===== config.mk =====
export PLATFORM = ihp-sg13g2
export DESIGN_NAME = fp_compare_pipe
export DESIGN_NICKNAME = d
export VERILOG_FILES = /design/src/rtl/fp_compare_pipe.sv
export SDC_FILE = /design/constraint.sdc
export NUM_CORES = 1
export LEC_CHECK = 0
export ABC_CLOCK_PERIOD_IN_PS = 1650
export BUFFER_PORTS_ARGS = -buffer_cell sg13g2_buf_1
export CAP_MARGIN = 20
export CORE_MARGIN = 24
export CORE_UTILIZATION = 46
export CTS_CLUSTER_SIZE = 7
export DETAILED_ROUTE_END_ITERATION = 12
export PLACE_DENSITY_LB_ADDON = 0.05
export SYNTH_ARGS = -nofsm -noshare
export SYNTH_HDL_FRONTEND = slang
export SYNTH_SLANG_ARGS = --single-unit
export TNS_END_PERCENT = 50

===== constraint.sdc =====
create_clock -name aclk -period 1.65 [get_ports aclk]
set_input_delay 0.33 -clock aclk [delete_from_list [all_inputs] [get_ports aclk]]
set_output_delay 0.33 -clock aclk [all_outputs]
set_load 0.02 [all_outputs]

===== src/rtl/fp_compare_pipe.sv =====
`timescale 1ns/1ps
// fp_compare_pipe: elastic STAGES-deep pipeline comparing two IEEE-754 style operands.
// Optional feature macro: FP_COMPARE_INVALID_FLAG_EN adds a sticky invalid_flag with invalid_clr.
module fp_compare_pipe #(
    parameter int EXP_W  = 8,
    parameter int MAN_W  = 23,
    parameter int STAGES = 2,
    parameter int RES_W  = 32
) (
    input  logic                 aclk,
    input  logic                 aresetn,
    input  logic                 s_valid,
    output logic                 s_ready,
    input  logic [EXP_W+MAN_W:0] value1,
    input  logic [EXP_W+MAN_W:0] value2,
    input  logic [2:0]           op,
    output logic                 m_valid,
    input  logic                 m_ready,
    output logic [RES_W-1:0]     result
`ifdef FP_COMPARE_INVALID_FLAG_EN
    ,
    output logic                 invalid_flag,
    input  logic                 invalid_clr
`endif
);
    localparam int FP_W = 1 + EXP_W + MAN_W;
    localparam int LAST = STAGES - 1;

    typedef enum logic [2:0] {
        OP_EQ = 3'd0,
        OP_NE = 3'd1,
        OP_LT = 3'd2,
        OP_LE = 3'd3,
        OP_GT = 3'd4,
        OP_GE = 3'd5
    } op_e;

    logic            w_sign1, w_sign2;
    logic [FP_W-2:0] w_mag1, w_mag2;
    logic            w_nan1, w_nan2, w_nan;
    logic            w_zero, w_eq, w_lt, w_res;
    logic [STAGES-1:0] w_load;
    logic            w_accept;

    logic [STAGES-1:0] r_vld;
    logic [STAGES-1:0] r_res;
    logic            r_rst_done;

    assign w_sign1 = value1[FP_W-1];
    assign w_sign2 = value2[FP_W-1];
    assign w_mag1  = value1[FP_W-2:0];
    assign w_mag2  = value2[FP_W-2:0];
    assign w_nan1  = (&value1[MAN_W +: EXP_W]) && (|value1[MAN_W-1:0]);
    assign w_nan2  = (&value2[MAN_W +: EXP_W]) && (|value2[MAN_W-1:0]);
    assign w_nan   = w_nan1 || w_nan2;
    assign w_zero  = (w_mag1 == '0) && (w_mag2 == '0);
    assign w_eq    = w_zero || (value1 == value2);

    // Sign-magnitude ordering: for negatives the larger magnitude is the smaller value.
    always_comb begin
        // NOTE: every always_comb output gets a default first so no path can infer a latch.
        w_lt = 1'b0;
        if (w_zero)
            w_lt = 1'b0;
        else if (w_sign1 != w_sign2)
            w_lt = w_sign1;
        else if (w_sign1)
            w_lt = (w_mag1 > w_mag2);
        else
            w_lt = (w_mag1 < w_mag2);
    end

    always_comb begin
        w_res = 1'b0;
        case (op_e'(op))
            OP_EQ:   w_res = !w_nan && w_eq;
            OP_NE:   w_res = w_nan || !w_eq;
            OP_LT:   w_res = !w_nan && w_lt;
            OP_LE:   w_res = !w_nan && (w_lt || w_eq);
            OP_GT:   w_res = !w_nan && !(w_lt || w_eq);
            OP_GE:   w_res = !w_nan && !w_lt;
            default: w_res = 1'b0;
        endcase
    end

    // Stage k may advance when any stage from k to the output holds a bubble, or the sink drains.
    always_comb begin
        w_load = '0;
        for (int k = 0; k < STAGES; k++)
            w_load[k] = m_ready || !(&(r_vld | STAGES'((1 << k) - 1)));
    end

    assign s_ready  = r_rst_done && w_load[0];
    assign w_accept = s_valid && s_ready;

    always_ff @(posedge aclk or negedge aresetn) begin
        if (!aresetn) begin
            r_rst_done <= 1'b0;
            r_vld      <= '0;
            // NOTE: the result bits are reset too, so result reads 0 out of reset rather than X.
            r_res      <= '0;
        end else begin
            // NOTE: non-blocking updates let every stage read its upstream's pre-edge value.
            r_rst_done <= 1'b1;
            if (w_load[0]) begin
                r_vld[0] <= w_accept;
                r_res[0] <= w_res;
            end
            for (int k = 1; k < STAGES; k++) begin
                if (w_load[k]) begin
                    r_vld[k] <= r_vld[k-1];
                    r_res[k] <= r_res[k-1];
                end
            end
        end
    end

    assign m_valid = r_vld[LAST];
    assign result  = {{(RES_W-1){1'b0}}, r_res[LAST]};

`ifdef FP_COMPARE_INVALID_FLAG_EN
    logic [STAGES-1:0] r_nan;
    logic              r_invalid;

    always_ff @(posedge aclk or negedge aresetn) begin
        if (!aresetn) begin
            r_nan     <= '0;
            r_invalid <= 1'b0;
        end else begin
            if (w_load[0])
                r_nan[0] <= w_nan;
            for (int k = 1; k < STAGES; k++) begin
                if (w_load[k])
                    r_nan[k] <= r_nan[k-1];
            end
            // Setting on a departing NaN beat takes priority over a simultaneous clear.
            if (m_valid && m_ready && r_nan[LAST])
                r_invalid <= 1'b1;
            else if (invalid_clr)
                r_invalid <= 1'b0;
        end
    end

    assign invalid_flag = r_invalid;
`else
    // Without the flag, NaN status is folded into the result bit and not carried further.
`endif

endmodule


==> impl_metrics.ini, run 1 <==
[global_route]
grt_pass1_vias = 1949
grt_use_total_pct = 7.057
grt_max_degree = 6
grt_pass1_wl_microns = 11820
antenna_found_initial = 0
grt-ovfl-total = 0

[layout]
nFillCells = 265
drive_above_1_share_pct = 5.277
insertedDiodeCount = 0
seq_area_sq_um = 244.9
multi_input_area_sq_um = 1938
area_growth_pct = 50.73
final_util_pct = 75.42
nets = 451
final_cells = 379

[setup_path]
cp_data_arrival_time_ns = 1.66
critPathMaxFanout = 3
critPathRequiredTime_ns = 1.68
rr_worst_depth = 4
endpoint_kind = register
worstSetupStartpointType = input port
rrSetupSlack_ns = 0.91
worstSetupPathType = input port to register

[timing]
clock_skew_ns = 0.003081
drv_fanout = 0
setup_ws_ns = 0.01885
tns_ns = 0
worst_pin_slew_ns = 0.2180
setup_violations = 0
slew_headroom_pct = 91.30
finalHoldViolCount = 0
max_freq_mhz = 613.1
fin_crit_sh_pct = 98.86
slew_viol_final = 0
fin_crit_ns = 1.631
rsz0062_at_grt = true

[yosys]
synth_seq_area_share_pct = 9.797
yosysTopAreaCellShare_pct = 9.797
yosysUniqueCellTypes = 28
syn_area_sq_um = 2500
post_synth.cell_area_avg_sq_um = 10.68
syn-instance-count = 234
synth-main-ff-cell = dfrbpq_1
synth_area_leader_cell = dfrbpq_1
ys_seq_elements = 5
ys_top_cells_by_count = 32 x buf_1, 25 x nand2b_1, 17 x nor4_1, 16 x inv_1, 16 x nand4_1
synthTopCellsByArea = dfrbpq_1 9.8%, buf_1 9.3%, nand2b_1 9.1%
yosysWarnings = 1
yosysMostFrequentCell = buf_1

[floorplanning]
rows = 18
start_util_pct = 50.04
core-area_sq_um = 4997
die_w_microns = 121.7
io_pins = 105
chipHeight_microns = 121.7
dieArea_sq_um = 14820
tapCellCount = 0

[placement]
hpwlAfterDp_microns = 7166
dp.cells = 372
place.gp.congestion = 0.5288
io_buffers = 73
post-place-ws_ns = -0.1287

[routing]
ant_nets = 0
drt_wl_total_microns = 8055
wl_metal4_microns = 105
route.detailed.drc = 0
routedWlPerCell_microns = 21.25
wl_metal2_microns = 4182
avgViaCountPerCell = 5.055
dr.pass1.iters = 4
drt_iter0_markers = 147
num_vias = 1916
dr.max_layer_used = Metal5
metal3_length_microns = 3757

[clock_tree]
cts-hold-fix-buffers = 0
cts.sinks = 5
clkTransAtPathRegs_ns = 0.03
h-tree-depth = 1
clk_latency_ns = 0.16
cts.path.max_buffers = 2
clock-root-buffer = buf_4
cts_buffers = 3
cts_tree = done

[pwr]
p_leak_nw = 95.00
finalPower_uw = 600.3
ir_drop_mv = 3.457
power.density_nw_per_um2 = 159.3

[status]
status = finished clean

[min_path]
hp-class = register to register
holdPathStages = 2

[flow_run]
cap_violations = 0
[where the power goes]
part	internal, mW	switching (mW)
clock	0.0679	0.0321
sequential	0.179	0.00412
combinational	0.150	0.166
total	0.398	0.203
[through the flow]
| stage | hold slack [ns] | area, sq um |
|---|---|---|
| finish | 0.2958 | 3769 |
| floorplan | 0.2641 | 2718 |
| global placement | 0.2780 | 3507 |
| detailed placement | 0.2787 | 3507 |
| global route | 0.3251 | 3769 |
| CTS | 0.2944 | 3556 |
[worst paths after layout]
path                            start  endpoint
hold / removal             r_rst_done  r_vld[0]
min in group asynchronous     aresetn  r_vld[0]
setup reg to reg             r_vld[1]  r_res[0]
max in group asynchronous     aresetn  r_res[0]
hold reg to reg            r_rst_done  r_vld[0]
setup / recovery           value2[27]  r_res[0]
[flip-flops by register name, summed over array words and instances (netlist names)]
| name | flops |
|---|---|
| r_rst_done | 1 |
| r_vld | 2 |
| r_res | 2 |
[layout by cell type (no fill, tap or decap)]
master,instances
buf_1,132
tielo,31
nand2b_1,25
inv_1,17
nor4_1,17
nand4_1,16
xor2_1,13
nor2b_1,12
xnor2_1,12
o21ai_1,11
nor2_1,9
nor3_1,8
a21oi_1,8
nand2_1,7
a221oi_1,7
nand3_1,6
buf_2,6
and2_1,5
and3_1,5
dfrbpq_1,5
buf_16,4
or2_1,3
nand3b_1,3
buf_4,3
nor4_2,2
a22oi_1,2
mux2_1,2
nor2b_2,1
nor3_2,1
and4_1,1
or4_1,1
nand2b_2,1
a21oi_2,1
buf_8,1
tiehi,1
[layout make-up]
class                      count  share of cell area, %
sequential                     5                  6.500
clock buffer                   3                  1.156
timing repair buffer         143                  32.31
tie                           32                  6.163
clock inverter                 1                 0.1444
multi-input combinational    179                  51.42
inverter                      16                  2.311
[worst max-delay path: stages]
cell and delay (ns):
buf_1 0.07, nand2b_1 0.09, nand4_1 0.19, nor4_2 0.19, nand4_1 0.18, o21ai_1 0.17, nand2b_2 0.08, xor2_1 0.10
a221oi_1 0.17, a21oi_2 0.09
[cells by family after synthesis]
kind of cell | synth area share, %
compound gates | 12.19
simple gates | 48.70
mux | 1.451
flops | 9.797
buf+inv | 12.77
xor+xnor | 14.51
other cells | 0.5806
[repair_timing]
action	4_1_cts	5_1_grt
hold endpoints to repair	0	0
resized for setup	0	20
endpoints found under the setup margin	0	1
setup buffers	0	3
[per-layer routing]
layer	track usage, %	vias to the layer above
Metal1	-	1060
Metal2	17.01	817
Metal3	11.81	36
Metal4	0	3
Metal5	0	-
No activity file was read; power rests on OpenSTA's default activity.
==> run 2, diff against run 1 <==
--- a/config.mk
+++ b/config.mk
@@ -5,14 +5,14 @@
 export SDC_FILE = /design/constraint.sdc
 export NUM_CORES = 1
 export LEC_CHECK = 0
-export ABC_CLOCK_PERIOD_IN_PS = 1650
+export ABC_CLOCK_PERIOD_IN_PS = 1700
 export BUFFER_PORTS_ARGS = -buffer_cell sg13g2_buf_1
 export CAP_MARGIN = 20
 export CORE_MARGIN = 24
 export CORE_UTILIZATION = 46
 export CTS_CLUSTER_SIZE = 7
 export DETAILED_ROUTE_END_ITERATION = 12
-export PLACE_DENSITY_LB_ADDON = 0.05
+export PLACE_DENSITY = 0.83
 export SYNTH_ARGS = -nofsm -noshare
 export SYNTH_HDL_FRONTEND = slang
 export SYNTH_SLANG_ARGS = --single-unit
==> constraint.sdc (replaced) <==
create_clock -name aclk -period 1.7 [get_ports aclk]
set_input_delay 0.34 -clock aclk [delete_from_list [all_inputs] [get_ports aclk]]
set_output_delay 0.34 -clock aclk [all_outputs]
set_load 0.02 [all_outputs]
==> impl_metrics.ini, run 2 (same netlist as run 1, synthesis figures left out) <==
[status]
status = finished with violations
violations = setup timing

[placement]
dpl-instance-area_sq_um = 3337
io_buffers = 73
post-place-ws_ns = -0.1351
place.gp.congestion = 0.5856
hpwlAfterDp_microns = 7344
dp.cells = 349

[clock_tree]
cts.sinks = 5
cts.path.max_buffers = 2
h-tree-depth = 1
cts_buffers = 3
cts_tree = done
clk_latency_ns = 0.15
clkTransAtPathRegs_ns = 0.03
cts-hold-fix-buffers = 0
clock-root-buffer = buf_4

[floorplanning]
rows = 18
start_util_pct = 50.04
dieArea_sq_um = 14820
chipHeight_microns = 121.7
tapCellCount = 0
core-area_sq_um = 4997
die_w_microns = 121.7
io_pins = 105

[timing]
setup_violations = 1
fin_crit_ns = 1.741
max_freq_mhz = 574.2
finalHoldViolCount = 0
drv_fanout = 0
slew_headroom_pct = 90.99
setup_ws_ns = -0.04141
fin_crit_sh_pct = 102.4
rsz0062_at_grt = true
clock_skew_ns = 0.0005093
hold_ws_ns = 0.2885
worst_pin_slew_ns = 0.2259
slew_viol_final = 0

[setup_path]
worstSetupStartpointType = input port
critPathMaxFanout = 3
r2r-start = r_vld[1]
worstSetupPathType = input port to register
cp_data_arrival_time_ns = 1.78
setup.worst_path.start = value1[10]
endpoint_kind = register
critPathRequiredTime_ns = 1.74

[layout]
final_cell_mix = 114 x buf_1, 31 x tielo, 25 x nand2b_1
insertedDiodeCount = 0
fin_area_sq_um = 3545
nets = 428
reg_top3 = r_res (2), r_vld (2), r_rst_done (1)
final_common_cell = buf_1
nFillCells = 260
final_cells = 356
area_growth_pct = 41.80
drive_above_1_share_pct = 4.494

[routing]
drt_iter0_markers = 195
routedWlPerCell_microns = 23.16
avgViaCountPerCell = 5.312
route.detailed.drc = 0
dr.pass1.iters = 4
ant_nets = 0
num_vias = 1891
drt_wl_total_microns = 8245

[flow_run]
cap_violations = 0

[global_route]
antenna_found_initial = 0
grt-ovfl-total = 0
grt_use_total_pct = 7.339
grt_pass1_wl_microns = 12240
grt_pass1_vias = 1981
grt_max_degree = 6

[pwr]
ir_drop_mv = 1.400
finalPower_uw = 565.6
power.density_nw_per_um2 = 159.5
p_leak_nw = 108.5

[min_path]
hp-class = register to register
min-delay-start = r_rst_done
run 2: cell types whose count changed in the layout (fill, tap and decap cells not counted), sizes merged:
cell | before | now
buf | 146 | 123
run 2: power breakdown:
| group | switching [mW] | total [mW] | internal (mW) |
|---|---|---|---|
| registers | 0.00423 | 0.178 | 0.174 |
| logic | 0.161 | 0.293 | 0.131 |
| clock network | 0.0288 | 0.0947 | 0.0659 |
| total | 0.194 | 0.566 | 0.371 |
run 2: routing by layer:
metal	routed length [microns]	global-route usage, %	vias up
Metal1	-	-	1018
Metal2	4405	18.75	816
Metal3	3536	11.46	57
Metal4	303	0	0
Metal5	0	0	-
run 2: stage by stage:
stage | util, % | TNS (ns)
after floorplan | - | 0
after global placement | 66.78 | -0.07002
after detailed placement | 66.78 | -0.1351
after CTS | 67.76 | 0
after global routing | 70.95 | -0.1709
final | 70.95 | -0.04141
run 2: path summary, 6_finish.rpt:
kind / cells after the start / slack, ns / to
setup / recovery: 10 / -0.04 / r_res[0]
hold / removal: 2 / 0.29 / r_vld[0]
setup reg to reg: 4 / 0.96 / r_res[0]
hold reg to reg: 2 / 0.29 / r_vld[0]
max in group asynchronous: 1 / 1.22 / r_res[1]
min in group asynchronous: 1 / 0.45 / r_vld[1]
run 2: what timing repair did:
action	in CTS	in global routing
setup buffers	0	3
gates resized for setup	0	15
setup endpoints to repair	0	1
run 2: worst max-delay path, stage by stage:
cell	delay [ns]
buf_16	0.05
xor2_1	0.12
nor3_2	0.07
a221oi_1	0.18
nand4_1	0.16
a221oi_1	0.23
o21ai_1	0.13
a221oi_1	0.22
mux2_1	0.21
a21oi_2	0.05
run 2: layout make-up:
| type | count | area (sq um) | share of cell area [%] |
|---|---|---|---|
| Inverter | 16 | 87.09 | 2.456 |
| Multi-Input combinational cell | 179 | 1949 | 54.96 |
| Timing Repair Buffer | 120 | 983.4 | 27.74 |
| Clock inverter | 1 | 5.443 | 0.1535 |
| Tie cell | 32 | 232.2 | 6.551 |
| Sequential cell | 5 | 244.9 | 6.909 |
| Clock buffer | 3 | 43.55 | 1.228 |
==> run 3, diff against run 2 <==
--- a/config.mk
+++ b/config.mk
@@ -5,14 +5,16 @@
 export SDC_FILE = /design/constraint.sdc
 export NUM_CORES = 1
 export LEC_CHECK = 0
+export ABC_AREA = 1
 export ABC_CLOCK_PERIOD_IN_PS = 1700
 export BUFFER_PORTS_ARGS = -buffer_cell sg13g2_buf_1
 export CAP_MARGIN = 20
 export CORE_MARGIN = 24
-export CORE_UTILIZATION = 46
+export CORE_UTILIZATION = 45
 export CTS_CLUSTER_SIZE = 7
 export DETAILED_ROUTE_END_ITERATION = 12
-export PLACE_DENSITY = 0.83
+export PLACE_DENSITY = 0.82
+export SLEW_MARGIN = 20
 export SYNTH_ARGS = -nofsm -noshare
 export SYNTH_HDL_FRONTEND = slang
 export SYNTH_SLANG_ARGS = --single-unit
==> impl_metrics.ini, run 3 <==
[floorplanning]
start_util_pct = 48.28
tapCellCount = 0
core-area_sq_um = 4964
chipHeight_microns = 121.0
die_w_microns = 121.0
dieArea_sq_um = 14640
rows = 18
io_pins = 105

[layout]
reg_top3 = r_res (2), r_vld (2), r_rst_done (1)
nets = 474
final_cell_mix = 124 x buf_1, 47 x inv_1, 31 x tielo
drive_above_1_share_pct = 16.92
insertedDiodeCount = 0
final_common_cell = buf_1
area_growth_pct = 55.19
nFillCells = 248
final_util_pct = 74.93

[timing]
finalHoldViolCount = 0
slew_viol_final = 0
drv_fanout = 0
rsz0062_at_grt = true
worst_pin_slew_ns = 0.2091
clock_skew_ns = 0.0006355
setup_violations = 0
fin_crit_sh_pct = 99.89
hold_ws_ns = 0.3267
fin_crit_ns = 1.698
max_freq_mhz = 588.9
slew_headroom_pct = 91.66

[setup_path]
slowest_stage = nor2b_2
r2r-start = r_vld[1]
worstSetupPathType = input port to register
r2r_end = r_res[0]
rrSetupSlack_ns = 0.87
worstSetupStartpointType = input port
path_cells = buf_1 > a22oi_1 > inv_1 > nor3_2 > nor2b_2 > nand2_2 > nand2_2 > nand2_2 > nand2_2 > nand2_2 > nand2_2 > nand2_2 > nand2_2 > nand2_2 > nand2_2 > nand2_2 > nand2_2 > nand2_2 > a21oi_2 > nand2_2 > nand2_2 > a21oi_2
critPathRequiredTime_ns = 1.73
crit_buf_inv = 2
crit_top_cell = nand2_2
setup.worst_path.start = value1[9]
cp_top_family = simple AND/OR/NAND/NOR gates
rr_worst_depth = 5
critPathMaxFanout = 3
cp_data_arrival_time_ns = 1.73
endpoint_kind = register
cpPeakStageDelay_ns = 0.17

[yosys]
synth_area_leader_cell = nand2_1
syn-instance-count = 263
post_synth.cell_area_avg_sq_um = 9.113
synth_seq_area_share_pct = 10.22
yosysUniqueCellTypes = 30
syn_area_sq_um = 2397
synthTopCellsByArea = nand2_1 12%, inv_1 11%, dfrbpq_1 10%
synth-main-ff-cell = dfrbpq_1
yosysTopAreaCellShare_pct = 11.81
ys_seq_elements = 5
yosysMostFrequentCell = inv_1
ys_top_cells_by_count = 47 x inv_1, 39 x nand2_1, 32 x buf_1, 19 x nor2_1, 16 x a22oi_1
yosysWarnings = 1

[global_route]
grt_pass1_wl_microns = 11790
grt_use_total_pct = 7.188
grt_max_degree = 6
antenna_found_initial = 0
grt_pass1_vias = 1921
grt-ovfl-total = 0

[flow_run]
cap_violations = 0

[routing]
route.detailed.drc = 0
num_vias = 2119
dr.pass1.iters = 4
drt_iter0_markers = 180
metal3_length_microns = 3816
routedWlPerCell_microns = 22.18
avgViaCountPerCell = 5.271
wl_metal2_microns = 4616
ant_nets = 0
drt_wl_total_microns = 8915
wl_metal4_microns = 481

[pwr]
ir_drop_mv = 0.9098
p_leak_nw = 100.6
power.density_nw_per_um2 = 157.2
finalPower_uw = 584.8

[clock_tree]
clkTransAtPathRegs_ns = 0.03
clock-root-buffer = buf_4
cts.sinks = 5
cts.path.max_buffers = 2
h-tree-depth = 1
cts_tree = done
cts_buffers = 3
cts-hold-fix-buffers = 0
clk_latency_ns = 0.16

[min_path]
holdPathStages = 1
hold_end = r_res[1]
hp-class = register to register
min-delay-start = r_res[1]

[placement]
io_buffers = 73
hpwlAfterDp_microns = 7169
place.gp.congestion = 0.5630

[status]
status = finished clean
-- run 3: cell count changes after synthesis, sizes merged, moves of 11 or more --
cell	delta
a22oi	+14
inv	+39
nand2	+38
nand2b	-14
xnor2	-11
xor2	-11
-- run 3: worst max path at each step --
| stage | to | slack (ns) | depth (start not counted) |
|---|---|---|---|
| 6_report | r_res[0] | 0.002 | 22 |
| 5_1_grt | r_res[0] | -0.12 | 23 |
| 4_1_cts | r_res[0] | 0.009 | 28 |
| 3_5_place_dp | r_res[0] | -0.17 | 15 |
| 3_3_place_gp | r_res[0] | -0.13 | 15 |
| 2_1_floorplan | r_res[0] | 0.12 | 28 |
-- run 3: cells by family after synthesis --
family | Yosys count | synth area share, %
and+or+nand+nor | 132 | 48.91
buffers and inverters | 87 | 22.94
AOI/OAI and AO/OA | 33 | 14.74
DFF | 5 | 10.22
xor gates and xnor gates | 3 | 1.817
other | 2 | 0.6058
muxes | 1 | 0.7572
-- run 3: per-stage QoR --
| step | cell area (sq um) | TNS (ns) | setup slack, ns | std cells |
|---|---|---|---|---|
| floorplan | 2615 | 0 | 0.1150 | 293 |
| global placement | 3297 | -0.1345 | -0.1345 | 387 |
| detailed placement | 3297 | -0.1729 | -0.1729 | 387 |
| CTS | 3355 | 0 | 0.008851 | 392 |
| global route | 3720 | -0.1167 | -0.1167 | 402 |
| finish | 3720 | 0 | 0.001855 | 402 |
-- run 3: worst register-to-register path: cells and delay by family (launching register included) --
family / cells / stage delay [ns]
buffers and inverters: 1 / 0.09
AND/OR/NAND/NOR: 2 / 0.30
AO/OA/AOI/OAI: 2 / 0.15
flip-flops: 1 / 0.18
-- run 3: where the power goes --
group	internal (mW)	total [mW]	switching (mW)
sequential	0.173	0.177	0.00414
clock	0.0660	0.100	0.0339
combinational	0.132	0.307	0.175
-- run 3: area by class of cell --
class	instances	area [sq um]	share of cell area [%]
multi-input cells	169	1718	46.20
clock buffers	3	43.55	1.171
flip-flops and latches	5	244.9	6.585
tie cells	32	232.2	6.244
repair buffers	137	1149	30.88
clock inverters	1	5.443	0.1463
inverters	55	326.6	8.780
-- run 3: routing by layer --
metal,track usage [%],share of wire (%)
Metal3,11.17,43
Metal2,18.41,52
Metal5,0,0
Metal4,0.03265,5.4
-- run 3: repair_timing --
item,in CTS,in global routing
endpoints found under the setup margin,1,1
setup buffers,1,10
gates resized for setup,0,55
pin swaps,1,13
gates cloned,0,0
hold endpoints to repair,0,0
